File: config.mk
export PLATFORM = asap7
export DESIGN_NAME = dds_cmd_parser
export DESIGN_NICKNAME = d
export VERILOG_FILES = /design/src/rtl/dds_pkg.sv /design/src/rtl/dds_word_bank.sv /design/src/rtl/dds_cmd_parser.sv
export SDC_FILE = /design/constraint.sdc
export NUM_CORES = 1
export LEC_CHECK = 0
export ABC_CLOCK_PERIOD_IN_PS = 400
export BUFFER_PORTS_ARGS = -buffer_cell BUFx4_ASAP7_75t_R
export CAP_MARGIN = 30
export CORE_ASPECT_RATIO = 1.2
export CORE_MARGIN = 1.5
export CORE_UTILIZATION = 25
export CORNER = BC
export DETAILED_ROUTE_END_ITERATION = 7
export SLEW_MARGIN = 20
export SYNTH_ARGS = -nofsm -noshare
export SYNTH_HDL_FRONTEND = slang
export SYNTH_SLANG_ARGS = --single-unit
export TNS_END_PERCENT = 20
File: constraint.sdc
# times in ps, capacitances in fF
create_clock -name clk -period 400 [get_ports clk]
set_input_delay 80 -clock clk [delete_from_list [all_inputs] [get_ports clk]]
set_output_delay 80 -clock clk [all_outputs]
set_load 0.5 [all_outputs]
File: src/rtl/dds_pkg.sv
// Shared opcodes, response codes, parser state encoding and status-byte layout
// for the DDS command parser slice.
package dds_pkg;

  localparam logic [3:0] OP_LOAD    = 4'h1;
  localparam logic [3:0] OP_ENABLE  = 4'h2;
  localparam logic [3:0] OP_DISABLE = 4'h3;
  localparam logic [3:0] OP_SELECT  = 4'h4;
  localparam logic [3:0] OP_SET     = 4'h5;
  localparam logic [3:0] OP_STATUS  = 4'h6;

  localparam logic [7:0] ACK_BASE = 8'hA0;
  localparam logic [7:0] NAK      = 8'hEE;

  localparam int unsigned STAT_OVF = 7;
  localparam int unsigned STAT_TMO = 6;
  localparam int unsigned STAT_BAD = 5;

  typedef enum logic [1:0] {
    ST_CMD  = 2'd0,
    ST_DATA = 2'd1,
    ST_RESP = 2'd2
  } state_t;

  function automatic logic [7:0] status_byte(input logic ovf, input logic tmo,
                                             input logic bad, input logic [3:0] sel);
    logic [7:0] b;
    b           = '0;
    b[STAT_OVF] = ovf;
    b[STAT_TMO] = tmo;
    b[STAT_BAD] = bad;
    b[3:0]      = sel;
    return b;
  endfunction

endpackage

File: src/rtl/dds_word_bank.sv
// Per-channel shadow/active tuning words: byte-wise shadow writes, atomic
// commit of one channel's shadow into its active word with a one-cycle strobe.
module dds_word_bank
  import dds_pkg::*;
#(
  parameter int unsigned WORD_BYTES = 4,
  parameter int unsigned N_CHANNELS = 2
) (
  input  logic                             clk,
  input  logic                             rst_n,
  input  logic                             i_wr_en,
  input  logic [3:0]                       i_wr_ch,
  input  logic [3:0]                       i_wr_idx,
  input  logic [7:0]                       i_wr_data,
  input  logic                             i_commit_en,
  input  logic [3:0]                       i_commit_ch,
  output logic [N_CHANNELS*WORD_BYTES*8-1:0] o_m,
  output logic [N_CHANNELS-1:0]            o_set
);

  localparam int unsigned WORD_W = 8 * WORD_BYTES;

  logic [N_CHANNELS-1:0][WORD_W-1:0] r_shadow;
  logic [N_CHANNELS-1:0][WORD_W-1:0] r_m;
  logic [N_CHANNELS-1:0]             r_set;

  always_ff @(posedge clk or negedge rst_n) begin
    if (!rst_n) begin
      r_shadow <= '0;
      r_m      <= '0;
      r_set    <= '0;
    end else begin
      r_set <= '0;
      for (int unsigned c = 0; c < N_CHANNELS; c++) begin
        for (int unsigned b = 0; b < WORD_BYTES; b++) begin
          if (i_wr_en && (i_wr_ch == 4'(c)) && (i_wr_idx == 4'(b)))
            r_shadow[c][b*8 +: 8] <= i_wr_data;
        end
        if (i_commit_en && (i_commit_ch == 4'(c))) begin
          r_m[c]   <= r_shadow[c];
          r_set[c] <= 1'b1;
        end
      end
    end
  end

  assign o_m   = r_m;
  assign o_set = r_set;

endmodule

File: src/rtl/dds_cmd_parser.sv
// UART byte-stream command parser for the DDS core: opcode FSM, data timeout,
// status/ack holding register. Optional per-command acks under `CMD_ACK_EN.
module dds_cmd_parser
  import dds_pkg::*;
#(
  parameter int unsigned WORD_BYTES     = 4,
  parameter int unsigned N_CHANNELS     = 2,
  parameter int unsigned TIMEOUT_CYCLES = 1200000
) (
  input  logic                               clk,
  input  logic                               rst_n,
  input  logic                               rx_valid,
  input  logic [7:0]                         rx_byte,
  output logic                               tx_valid,
  input  logic                               tx_ready,
  output logic [7:0]                         tx_byte,
  output logic [N_CHANNELS-1:0]              en,
  output logic [N_CHANNELS*WORD_BYTES*8-1:0] m,
  output logic [N_CHANNELS-1:0]              set
);

  localparam int unsigned CNT_W = $clog2(TIMEOUT_CYCLES);

  state_t                r_state;
  logic [3:0]            r_sel;
  logic [3:0]            r_idx;
  logic [CNT_W-1:0]      r_cnt;
  logic                  r_ovf;
  logic                  r_tmo;
  logic                  r_bad;
  logic                  r_tx_valid;
  logic [7:0]            r_tx_byte;
  logic [N_CHANNELS-1:0] r_en;

  logic [3:0] w_op;
  logic [3:0] w_arg;
  logic       w_ch_ok;
  logic       w_idx_ok;
  logic       w_cmd;
  logic       w_cmd_ok;
  logic       w_wr;
  logic       w_commit;

  always_comb begin
    w_op     = rx_byte[7:4];
    w_arg    = rx_byte[3:0];
    w_ch_ok  = ({1'b0, w_arg} < 5'(N_CHANNELS));
    w_idx_ok = ({1'b0, w_arg} < 5'(WORD_BYTES));
    w_cmd    = (r_state == ST_CMD) && rx_valid;
    w_wr     = (r_state == ST_DATA) && rx_valid;
    w_commit = w_cmd && (w_op == OP_SET);
    case (w_op)
      OP_LOAD:                            w_cmd_ok = w_idx_ok;
      OP_ENABLE, OP_DISABLE, OP_SELECT:   w_cmd_ok = w_ch_ok;
      OP_SET, OP_STATUS:                  w_cmd_ok = 1'b1;
      default:                            w_cmd_ok = 1'b0;
    endcase
  end

`ifdef CMD_ACK_EN
  logic       w_ack_go;
  logic [7:0] w_ack_byte;

  // A good LOAD opcode is acknowledged only once its data byte lands.
  always_comb begin
    w_ack_go = w_wr ||
               (w_cmd && (w_op != OP_STATUS) && !((w_op == OP_LOAD) && w_cmd_ok));
    if (w_cmd && !w_cmd_ok)
      w_ack_byte = NAK;
    else
      w_ack_byte = ACK_BASE | {4'h0, (w_wr ? OP_LOAD : w_op)};
  end
`endif

  always_ff @(posedge clk or negedge rst_n) begin
    if (!rst_n) begin
      r_state    <= ST_CMD;
      r_sel      <= '0;
      r_idx      <= '0;
      r_cnt      <= '0;
      r_ovf      <= 1'b0;
      r_tmo      <= 1'b0;
      r_bad      <= 1'b0;
      r_tx_valid <= 1'b0;
      r_tx_byte  <= '0;
      r_en       <= '0;
    end else begin
      case (r_state)
        ST_CMD: begin
          if (rx_valid) begin
            if (!w_cmd_ok) begin
              r_bad <= 1'b1;
            end else begin
              case (w_op)
                OP_LOAD: begin
                  r_idx   <= w_arg;
                  r_cnt   <= '0;
                  r_state <= ST_DATA;
                end
                OP_ENABLE, OP_DISABLE: begin
                  for (int unsigned c = 0; c < N_CHANNELS; c++)
                    if (w_arg == 4'(c)) r_en[c] <= (w_op == OP_ENABLE);
                end
                OP_SELECT: r_sel <= w_arg;
                OP_STATUS: begin
                  // Flags are snapshotted and cleared together; none can be
                  // raised in CMD alongside a STATUS decode.
                  r_tx_byte  <= status_byte(r_ovf, r_tmo, r_bad, r_sel);
                  r_tx_valid <= 1'b1;
                  r_ovf      <= 1'b0;
                  r_tmo      <= 1'b0;
                  r_bad      <= 1'b0;
                  r_state    <= ST_RESP;
                end
                default: ;
              endcase
            end
          end
        end
        ST_DATA: begin
          if (rx_valid) begin
            r_state <= ST_CMD;
          end else if (r_cnt == CNT_W'(TIMEOUT_CYCLES - 1)) begin
            r_tmo   <= 1'b1;
            r_state <= ST_CMD;
          end else begin
            r_cnt <= r_cnt + 1'b1;
          end
        end
        ST_RESP: begin
          if (rx_valid) r_ovf <= 1'b1;
          if (tx_ready) begin
            r_tx_valid <= 1'b0;
            r_state    <= ST_CMD;
          end
        end
        default: r_state <= ST_CMD;
      endcase

`ifdef CMD_ACK_EN
      if (w_ack_go) begin
        r_tx_byte  <= w_ack_byte;
        r_tx_valid <= 1'b1;
        r_state    <= ST_RESP;
      end
`endif
    end
  end

  dds_word_bank #(
    .WORD_BYTES (WORD_BYTES),
    .N_CHANNELS (N_CHANNELS)
  ) u_bank (
    .clk         (clk),
    .rst_n       (rst_n),
    .i_wr_en     (w_wr),
    .i_wr_ch     (r_sel),
    .i_wr_idx    (r_idx),
    .i_wr_data   (rx_byte),
    .i_commit_en (w_commit),
    .i_commit_ch (r_sel),
    .o_m         (m),
    .o_set       (set)
  );

  assign tx_valid = r_tx_valid;
  assign tx_byte  = r_tx_byte;
  assign en       = r_en;

endmodule

# Word level (Yosys, flattened, before mapping)
# Index checks and enable logic that the tools add are counted.
[word_totals] output_inout_bits=77 ff_bits=174 elab_cells=116 inputBits=12
[classes] n_eq_ne=26 n_lt_le_gt_ge=2 muxes=30 addsub=1 n_reduce_logical=35
[ops] cell="21-bit 2-to-1 mux" n=5
[ops] cell="21-bit case mux with 2 select lines" n=1
[ops] cell="5-bit AND reduction" n=5
[ops] cell="21-bit by 1-bit adder with 21-bit output, second input constant" n=1
[ops] cell="21-bit == test, second input constant" n=1
[ops] cell="4-bit by 1-bit == test with 1-bit output, second input constant" n=4
[ops] cell="4-bit by 2-bit == test with 1-bit output, second input constant" n=4
[ops] cell="1-bit logical AND" n=15
[ops] cell="1-bit 2-to-1 mux" n=13
[ops] cell="4-bit by 3-bit == test with 1-bit output, second input constant" n=3
[ops] cell="4-bit logical NOT" n=3
[ops] cell="2-bit inequality test, second input constant" n=6
[ops] cell="4-bit AND reduction" n=3
[ops] cell="6-bit AND reduction" n=2
[ops] cell="2-bit 2-to-1 mux" n=5
[ops] cell="2-bit by 1-bit inequality test with 1-bit output, second input constant" n=4
[ops] cell="1-bit case mux with 2 select lines" n=3
[ops] cell="2-bit case mux with 3 select lines" n=1
[ops] cell="4-bit by 2-bit < comparator with 1-bit output, second input constant" n=1
[ops] cell="4-bit by 3-bit < comparator with 1-bit output, second input constant" n=1
[ops] cell="2-bit case mux with 2 select lines" n=1
[ops] cell="2-bit nonzero test" n=2
[ops] cell="2-bit OR reduction" n=2
[ops] cell="3-bit by 1-bit inequality test with 1-bit output, second input constant" n=1
[ops] cell="other kinds (7)" n=7

# Depth between registers and ports, before layout
# Gate-level depths: netlist (run 1).
[depth] ltp_word=6 ltp_mapped=8 depth_no_buf=6

# Hierarchy
# A second synthesis (run 1) with hierarchy kept.
[hier_totals] cells_unflattened=830 area_unflattened_um2=120.562
[by_module_without_submodules] module="dds_word_bank" n_inst=1 area_each_um2=83.850 cells_each=560 seq_area_each_um2=49.280
[by_module_without_submodules] module="dds_cmd_parser" n_inst=1 area_each_um2=36.712 cells_each=270 seq_area_each_um2=16.680

# Worst setup path after synthesis (run 1)
# Ideal clock, no wire load.
[synth_path] path_type="input -> register" from="input port rx_byte[6]" to="register u_bank.r_m, in the netlist u_bank.o_m[0]" setup_time_ps=14.7 path_buffers=3 arrival_ps=232.2 t_required_ps=385.3 cell_stages=6 setup_slack_ps=153.2 path_cell_list="BUFx2 > AND4x1 > AND4x1 > BUFx2 > BUFx2 > OA21x2"
[synth_via] elab_chain_cells=3
[synth_rtl] item="from (decl)" line_no="dds_cmd_parser.sv:13" text="input logic [7:0] rx_byte,"
[synth_rtl] item="4-bit by 3-bit == test with 1-bit output" line_no="dds_cmd_parser.sv:51" text="w_commit = w_cmd && (w_op == OP_SET);"
[synth_rtl] item="1-bit logical AND" line_no="dds_cmd_parser.sv:51"
[synth_rtl] item="1-bit logical AND" line_no="dds_word_bank.sv:39" text="if (i_commit_en && (i_commit_ch == 4'(c))) begin"
[synth_rtl] item="to (signal, indexed assignment)" line_no="dds_word_bank.sv:40" text="r_m[c] <= r_shadow[c];"
[synth_rtl] item="to (decl)" line_no="dds_word_bank.sv:24" text="logic [N_CHANNELS-1:0][WORD_W-1:0] r_m;"
# No other way between the ends.
# A chain may end at the register's enable or synchronous reset.

# Worst setup path after layout (run 1)
[layout_path] from="register r_cnt[0]" to="register r_cnt[7]"
[layout_via] elab_chain_cells=4 word_cells_on_any_way=7 cone_classes="add/sub: 1; eq/ne: 2; mux: 3; reduce/logical: 1"
[layout_rtl] item="from (decl)" line_no="dds_cmd_parser.sv:27" text="logic [CNT_W-1:0] r_cnt;"
[layout_rtl] item="from (signal assigned)" line_no="dds_cmd_parser.sv:127" text="r_cnt <= r_cnt + 1'b1;"
[layout_rtl] item="21-bit by 1-bit adder with 21-bit output" line_no="dds_cmd_parser.sv:127"
[layout_rtl] item="21-bit 2-to-1 mux" line_no="dds_cmd_parser.sv:123" text="end else if (r_cnt == CNT_W'(TIMEOUT_CYCLES - 1)) begin"
[layout_rtl] item="21-bit 2-to-1 mux" line_no="dds_cmd_parser.sv:121" text="if (rx_valid) begin"
[layout_rtl] item="21-bit case mux with 2 select lines" line_no="dds_cmd_parser.sv:88" text="case (r_state)"
# Several ways; a longest one is shown, not always the timed one. The select of a mux whose other input is x is not followed.

==> flow_summary_export.csv, run 1 <==
group,metric,value,unit
clocking,cts_resized,0,
clocking,ctsLongestPathBuffers,2,
route,wl,2360,µm
run_status,outcome,"finished, final reports clean",
synthesis,synth_cells,762,
synthesis,ys_types,33,
floorplanning,die_width,22.6,µm
route,vias_per_cell,6.18,
layout,n_antenna_cell,0,
synthesis,yosysMostFrequentCell,"DFFASRHQNx1",
floorplanning,num_rows,86,
job,drv_cap,0,
synthesis,avgSynthCellArea,0.152,µm²
clocking,cts_hold_buf,0,
synthesis,synthTopCellsByCount,"174 x DFFASRHQNx1, 103 x INVx1, 89 x OA21x2",
synthesis,yosys_warnings,1,
global_routing,grt_pass1_vias,6450,
timing,finalSetupTns,0,ps
clocking,cts.sinks,174,
synthesis,yosysTopAreaCell,"DFFASRHQNx1",
route,dr.pass1.iters,3,
layout,fillerInstances,2094,
route,wl_per_cell,2.00,µm
placed_design,globalplace.congestion,0.527,
layout,post_route_cells_drive_above_1_share,0.237,
pwr,irDropWorstVdd,4.96,mV
floorplanning,dieHeight,26.6,µm
global_routing,grt_use_m4,0.0181,
timing,rsz0062_at_grt,"no",
clocking,htreeDepth,4,
floorplanning,start_util,0.254,
timing,fmax,3.48,GHz
setup_path,reg2reg_slack,112,ps
timing,drv_slew,0,
floorplanning,core_area,455,µm²
synthesis,yosys-top-cells-area,"DFFASRHQNx1 57%, OA21x2 7.8%, NAND2x1 6.2%",
setup_path,crit_type,"reg -> reg",
route,ant_nets,0,
synthesis,synth_top_cell_area_share,0.570,
timing,maxSlewHeadroom,0.637,
global_routing,grtUsageTotal,0.0480,
clocking,clk_pin_slew,11,ps
global_routing,overflow,0,
route,drcViolationCount,0,
synthesis,synth_area,116,µm²
timing,setup_viol,0,
setup_path,cp.arrival,331,ps
timing,fin_crit_sh,0.719,
global_routing,busiest_layer,"M2",
timing,worst_slew_pin_slew,116,ps
setup_path,critPathMaxFanout,22,
floorplanning,ioPinCount,89,
pwr,finalPower,1.39,mW
min_path,holdCritPathClass,"in -> async",
clocking,insertion_delay,60,ps
clocking,cts_buffers,17,
global_routing,grt_max_degree,55,
global_routing,m2_usage,0.112,
layout,syn2layout_area_growth,21.8,%
global_routing,use_m3,0.0944,
synthesis,ys_ff_latch,174,
timing,finalCriticalPeriod,288,ps
placed_design,hpwl,1690,µm
timing,whs,32.9,ps
setup_path,crit_path_start_kind,"flip-flop",
placed_design,port-buffer-count,87,
floorplanning,fp.dieArea,602,µm²
clocking,post-cts-setup-buffer-count,0,
layout,nNetsFinal,1008,
synthesis,yosysSeqAreaShare,0.570,
clocking,cts_tree,"built",
timing,layout_setup_ws,112,ps
pwr,cellPowerDensity,9890,mW/mm²
timing,hold_viol,0,
setup_path,end_kind,"flip-flop",
synthesis,synth_ff_type,"DFFASRHQNx1",
setup_path,required,443,ps
route,vias,7290,
route,drtIter0Drc,149,
synthesis,synth-async-reset-ratio,1.00,
placed_design,post-place-ws,98.6,ps
clocking,cts_root_buffer,"BUFx8",
pwr,p_leak,72.9,nW
timing,skew,5.25,ps
global_routing,grt_pass1_wl,3620,µm
[path summary, 6_finish.rpt]
kind,start,to,cells past startpoint
setup / recovery,r_cnt[0],r_cnt[7],6
hold / removal,rst_n,r_cnt[19],1
setup reg to reg,r_cnt[0],r_cnt[7],6
hold reg to reg,r_tmo,r_tmo,1
max in group asynchronous,rst_n,u_bank.o_m[15],2
min in group clk,r_tmo,r_tmo,1
[final cells by class]
type                    instances  area (µm²)  area share
flip-flops and latches        174        66.0       0.468
multi-input cells             430        41.1       0.291
repair buffers                 94        9.67      0.0686
tie cells                     175        7.65      0.0543
clock buffers                  21        5.86      0.0416
well taps                     172        5.02      0.0356
inverters                     104        4.56      0.0324
clock inverters                10        1.18     0.00838
[sequential cells by signal (all words and copies together) (netlist names), 2 cells and up]
| signal | count |
|---|---|
| u_bank.o_m | 64 |
| tx_byte | 7 |
| r_cnt | 21 |
| r_state | 2 |
| u_bank.r_shadow | 64 |
| u_bank.o_set | 2 |
| r_idx | 4 |
| r_sel | 4 |
| en | 2 |
[power breakdown]
| part | switching [mW] | leakage, nW | internal (mW) |
|---|---|---|---|
| Combinational | 0.0698 | 46.2 | 0.0620 |
| Sequential | 0.0256 | 20.0 | 0.514 |
| Clock | 0.290 | 6.59 | 0.433 |
[worst max-delay path: stages, from the launching register on]
cell and delay (ps):
DFFASRHQNx1 63, OR5x1 58, NOR3x1 17, AO31x2 49, AND2x2 39, INVx2 22
AOI22x1 16
[placed cells by master (no fill, tap or decap), types with 3 or more instances in the layout]
cell type    instances
INVx1              103
NAND2x1             82
OA21x2              89
DFFASRHQNx1        174
OR4x1               10
AOI22x1              3
AND5x1               4
OAI21x1             14
AND4x1               4
AND2x2              11
NOR2x1              71
BUFx4               87
BUFx16f             16
BUFx3                4
AO21x1              81
BUFx6f               3
TIEHIx1            174
OR2x2                4
OR5x1                5
INVx5                5
OR3x1               17
AO32x1               4
AND3x1              16
OAI22x1              3
[per-stage QoR]
stage	util	cell area, µm²	instances
floorplan	-	123	935
global placement	0.294	134	1149
detailed placement	0.294	134	1149
CTS	0.310	141	1180
global route	0.310	141	1180
finish	0.310	141	1180
[cell families after synthesis]
| logic type | share of synthesized area |
|---|---|
| xor gates and xnor gates | 0.00139 |
| other | 0.000756 |
| AOI/OAI and AO/OA | 0.176 |
| DFF | 0.570 |
| and+or+nand+nor | 0.178 |
| buffers and inverters | 0.0746 |
[routing by layer]
layer,routed length [µm],up-vias
M4,193,57
M3,1170,328
M2,947,4158
M5,48,0
M1,-,2747
M7,0,-
M6,0,0
(Power assumes the default switching activity.)
==> inputs of run 2 (changes only) <==
Settings changed: ABC_AREA from default to 1, ABC_CLOCK_PERIOD_IN_PS 400 to 291.
Clock period 400 ps to 291 ps, I/O delays scaled along.
==> run 2 against run 1 <==
- worst setup slack got worse by 67 ps
- clock-buffer cell count grew 4
- critical path depth is the same
- clock skew decreased by 0.64 ps
- synthesized area up 11%
- power grew 63%
- register-to-register slack worse by 67 ps
- cell count is 16% higher
- largest cell class unchanged
==> flow_summary_export.csv, run 2 <==
group,metric,value,unit
route,wl,2670,µm
layout,n_antenna_cell,0,
route,drtIter0Drc,221,
synthesis,synth-async-reset-ratio,1.00,
placed_design,hpwl,2000,µm
layout,post_route_cells_drive_above_1_share,0.161,
placed_design,post-place-ws,39.0,ps
synthesis,ys_types,28,
synthesis,synth_ff_type,"DFFASRHQNx1",
global_routing,grt_max_degree,70,
clocking,clk_pin_slew,11,ps
route,dr.pass1.iters,4,
clocking,ctsLongestPathBuffers,2,
floorplanning,core_area,507,µm²
floorplanning,start_util,0.253,
floorplanning,die_width,23.7,µm
clocking,htreeDepth,4,
placed_design,port-buffer-count,87,
synthesis,avgSynthCellArea,0.140,µm²
layout,nNetsFinal,1192,
min_path,holdCritPathClass,"in -> async",
global_routing,grt_pass1_vias,7636,
pwr,p_leak,81.1,nW
timing,drv_slew,0,
synthesis,yosysMostFrequentCell,"INVx1",
pwr,cellPowerDensity,14500,mW/mm²
setup_path,required,333,ps
clocking,cts_buffers,17,
layout,syn2layout_area_growth,22.2,%
route,vias,8129,
setup_path,cp.arrival,288,ps
timing,fin_crit_sh,0.844,
timing,layout_setup_ws,45.4,ps
setup_path,crit_path_start_kind,"flip-flop",
clocking,insertion_delay,60,ps
timing,worst_slew_pin_slew,149,ps
synthesis,ys_ff_latch,174,
route,drcViolationCount,0,
clocking,cts.sinks,174,
setup_path,end_kind,"flip-flop",
job,drv_cap,0,
floorplanning,num_rows,91,
synthesis,synth_area,128,µm²
pwr,irDropWorstVdd,5.06,mV
global_routing,overflow,0,
timing,fmax,4.07,GHz
synthesis,yosysSeqAreaShare,0.515,
route,vias_per_cell,5.92,
synthesis,yosys-top-cells-area,"DFFASRHQNx1 51%, OAI21x1 9.2%, NAND2x1 8.9%",
timing,finalSetupTns,0,ps
setup_path,crit_type,"reg -> reg",
timing,hold_viol,0,
route,ant_nets,0,
floorplanning,fp.dieArea,658,µm²
layout,final_common_cell,"INVx1",
layout,most-common-layout-cells,"182 x INVx1, 174 x DFFASRHQNx1, 174 x TIEHIx1",
floorplanning,dieHeight,27.8,µm
clocking,cts_tree,"built",
synthesis,synth_cells,912,
placed_design,globalplace.congestion,0.540,
global_routing,grt_pass1_wl,4190,µm
timing,whs,14.2,ps
pwr,finalPower,2.27,mW
layout,fin_area,157,µm²
synthesis,yosys_warnings,1,
setup_path,reg2reg_slack,45,ps
clocking,post-cts-setup-buffer-count,0,
synthesis,yosysTopAreaCell,"DFFASRHQNx1",
timing,maxSlewHeadroom,0.533,
synthesis,synthTopCellsByCount,"182 x INVx1, 174 x DFFASRHQNx1, 130 x NAND2x1",
setup_path,critPathMaxFanout,16,
timing,finalCriticalPeriod,246,ps
placed_design,dpl_cell_area,149,µm²
clocking,cts_root_buffer,"BUFx8",
global_routing,grtUsageTotal,0.0506,
route,wl_per_cell,1.94,µm
floorplanning,ioPinCount,89,
run_status,outcome,"finished, final reports clean",
timing,skew,4.61,ps
timing,setup_viol,0,
timing,rsz0062_at_grt,"no",
synthesis,synth_top_cell_area_share,0.515,
run 2: final cells by class:
class	count	area, µm²
well taps	182	5.31
tie cells	175	7.65
clock inverters	6	0.816
inverters	186	8.33
repair buffers	113	11.5
flip-flops and latches	174	66.0
clock buffers	25	6.31
multi-input cells	513	50.7
fillers	2365	350
run 2: cell families (layout without fill, tap and decap cells):
| group | after synthesis | in the layout | share of synthesized area |
|---|---|---|---|
| XOR/XNOR | 5 | 5 | 0.00626 |
| AND/OR/NAND/NOR | 304 | 304 | 0.222 |
| other | 2 | 175 | 0.000683 |
| buffers and inverters | 223 | 330 | 0.0891 |
| flip-flops | 174 | 174 | 0.515 |
| AO/OA/AOI/OAI | 204 | 204 | 0.167 |
run 2: repair_timing:
item                                    4_1_cts  5_1_grt
endpoints found under the setup margin        0        0
gates resized for setup                       0        0
hold buffers                                  1        0
endpoints found under the hold margin         3        0
run 2: stage by stage:
stage                     instances  utilization
after global routing           1374        0.309
final                          1374        0.309
after CTS                      1374        0.309
after global placement         1342        0.295
after floorplan                1085            -
after detailed placement       1342        0.295
run 2: routing by layer:
metal	routed length [µm]	vias up	track usage
M6	0	0	0
M1	-	3142	-
M7	0	-	0
M5	63	0	0.0128
M3	1410	332	0.108
M2	1020	4593	0.111
M4	175	62	0.0138
run 2: worst max-delay path, cell delays in order, from the launching register on:
cell and delay, ps:
DFFASRHQNx1 56, INVx1 20, NOR2x1 25, AND3x1 31, NAND2x1 62, NAND2x1 16
OAI21x1 8
run 2: path summary, 6_finish.rpt:
kind | endpoint | cells after the start | from
max | u_bank.r_shadow[51] | 6 | r_state[1]
min | r_cnt[12] | 2 | rst_n
max reg2reg | u_bank.r_shadow[51] | 6 | r_state[1]
min reg2reg | r_idx[2] | 1 | r_idx[2]
max in group asynchronous | u_bank.o_m[28] | 3 | rst_n
min in group clk | r_state[1] | 3 | tx_ready
run 2: power breakdown:
group | switching [mW] | internal, mW
clock | 0.386 | 0.621
sequential | 0.0825 | 0.767
combinational | 0.201 | 0.216
total | 0.670 | 1.60
==> inputs of run 3 (changes only) <==
Settings changed: ABC_CLOCK_PERIOD_IN_PS 291 to 230.
Clock period 291 ps to 230 ps, I/O delays scaled along.
==> run 3 against run 2 <==
- design area up 1.3%
- power up 29%
- via count barely moved
- flip-flop and latch count is the same
==> flow_summary_export.csv, run 3 (synthesis results as in run 2) <==
group,metric,value,unit
run_status,outcome,"finished, final reports clean",
timing,drv_slew,0,
global_routing,grt_pass1_wl,4150,µm
floorplanning,num_rows,91,
clocking,cts_tree,"built",
layout,nNetsFinal,1211,
timing,worst_slew_pin_slew,98.4,ps
pwr,p_leak,83.4,nW
setup_path,end_kind,"flip-flop",
setup_path,cpPeakStageDelay,55,ps
route,wl,2630,µm
floorplanning,ioPinCount,89,
timing,finalCriticalPeriod,218,ps
timing,maxSlewHeadroom,0.693,
timing,setup_viol,0,
global_routing,overflow,0,
clocking,clk_pin_slew,14,ps
floorplanning,die_width,23.7,µm
setup_path,worstPathCellList,"INVx1, NOR2x1, INVx1, OAI21x1, BUFx3, OAI21x1, NAND2x1",
route,vias,8121,
route,wl_per_cell,1.89,µm
layout,syn2layout_area_growth,23.8,%
pwr,irDropWorstVdd,6.86,mV
setup_path,crit_path_start_kind,"flip-flop",
floorplanning,start_util,0.253,
layout,fillerInstances,2357,
setup_path,cp.arrival,262,ps
route,drtIter0Drc,226,
floorplanning,core_area,507,µm²
timing,fmax,4.58,GHz
pwr,cellPowerDensity,18500,mW/mm²
timing,layout_setup_ws,11.5,ps
global_routing,grt_pass1_vias,7604,
route,ant_nets,0,
layout,final_common_cell,"INVx1",
placed_design,post-place-ws,12.0,ps
clocking,cts.sinks,174,
layout,n_antenna_cell,0,
clocking,cts_buffers,17,
route,vias_per_cell,5.83,
global_routing,grt_max_degree,55,
timing,hold_viol,0,
timing,fin_crit_sh,0.950,
pwr,finalPower,2.93,mW
route,dr.pass1.iters,4,
timing,skew,6.56,ps
clocking,ctsLongestPathBuffers,2,
placed_design,port-buffer-count,87,
job,drv_cap,0,
setup_path,crit_type,"reg -> reg",
setup_path,crit_slowest_cell,"DFFASRHQNx1",
floorplanning,dieHeight,27.8,µm
global_routing,grtUsageTotal,0.0500,
setup_path,reg2reg_slack,12,ps
clocking,insertion_delay,62,ps
clocking,htreeDepth,4,
layout,post_route_cells_drive_above_1_share,0.175,
timing,finalSetupTns,0,ps
timing,rsz0062_at_grt,"no",
placed_design,globalplace.congestion,0.539,
setup_path,required,273,ps
floorplanning,fp.dieArea,658,µm²
route,drcViolationCount,0,
min_path,holdCritPathClass,"in -> async",
clocking,cts_root_buffer,"BUFx8",
layout,fin_area,159,µm²
layout,most-common-layout-cells,"182 x INVx1, 174 x DFFASRHQNx1, 174 x TIEHIx1",
placed_design,dpl_cell_area,151,µm²
placed_design,hpwl,1970,µm
setup_path,critPathMaxFanout,10,
## run 3: cell types whose count changed in the layout (fill, tap and decap cells not counted), moves of 2 or more
cell / delta
BUFx6f: +3
BUFx2: -3
INVx3: +3
BUFx3: +16
INVx5: -2
## run 3: critical path, delay by kind of cell, from the launching register on
kind	cells	cell delay, ps
buffers and inverters	3	76
DFF	1	55
and+or+nand+nor	2	36
AOI/OAI and AO/OA	2	32
## run 3: worst paths after layout
kind / endpoint / cells past startpoint / from
max: r_cnt[3] / 7 / r_state[1]
min: en[1] / 2 / rst_n
max reg2reg: r_cnt[3] / 7 / r_state[1]
min reg2reg: tx_valid / 1 / tx_valid
max in group asynchronous: u_bank.o_m[20] / 3 / rst_n
min in group clk: en[1] / 4 / rx_byte[0]
## run 3: layer usage
metal | global-route usage | wire [µm] | vias up
M3 | 0.106 | 1370 | 332
M5 | 0.0122 | 58 | 0
M7 | 0 | 0 | -
M1 | - | - | 3180
M2 | 0.109 | 1030 | 4544
M4 | 0.0158 | 169 | 65
M6 | 0 | 0 | 0
## run 3: report_power, final
part,total [mW],leakage (nW),switching [mW],internal (mW)
sequential,1.05,19.4,0.0824,0.971
combinational,0.572,57.1,0.279,0.292
clock,1.31,6.88,0.487,0.819
## run 3: repair_timing
item / 4_1_cts / 5_1_grt
setup buffers: 0 / 0
hold buffers: 1 / 0
endpoints found under the setup margin: 0 / 1
endpoints found under the hold margin: 8 / 0
gates resized for setup: 0 / 1
## run 3: metrics by stage
stage                     utilization  hold WS [ps]  cells
after floorplan                     -          29.1   1085
after global placement          0.298          39.1   1361
after detailed placement        0.298          39.2   1361
after CTS                       0.313         0.466   1393
after global routing            0.313          1.91   1393
final                           0.313          2.74   1393
## run 3: final cells by class
class                           instances  area (µm²)  area share
Multi-Input combinational cell        513        50.7       0.320
Timing Repair Buffer                  132        13.4      0.0844
Clock inverter                          7       0.802     0.00505
Tie cell                              175        7.65      0.0482
Inverter                              186        8.33      0.0525
Sequential cell                       174        66.0       0.416
Tap cell                              182        5.31      0.0334
Clock buffer                           24        6.50      0.0410
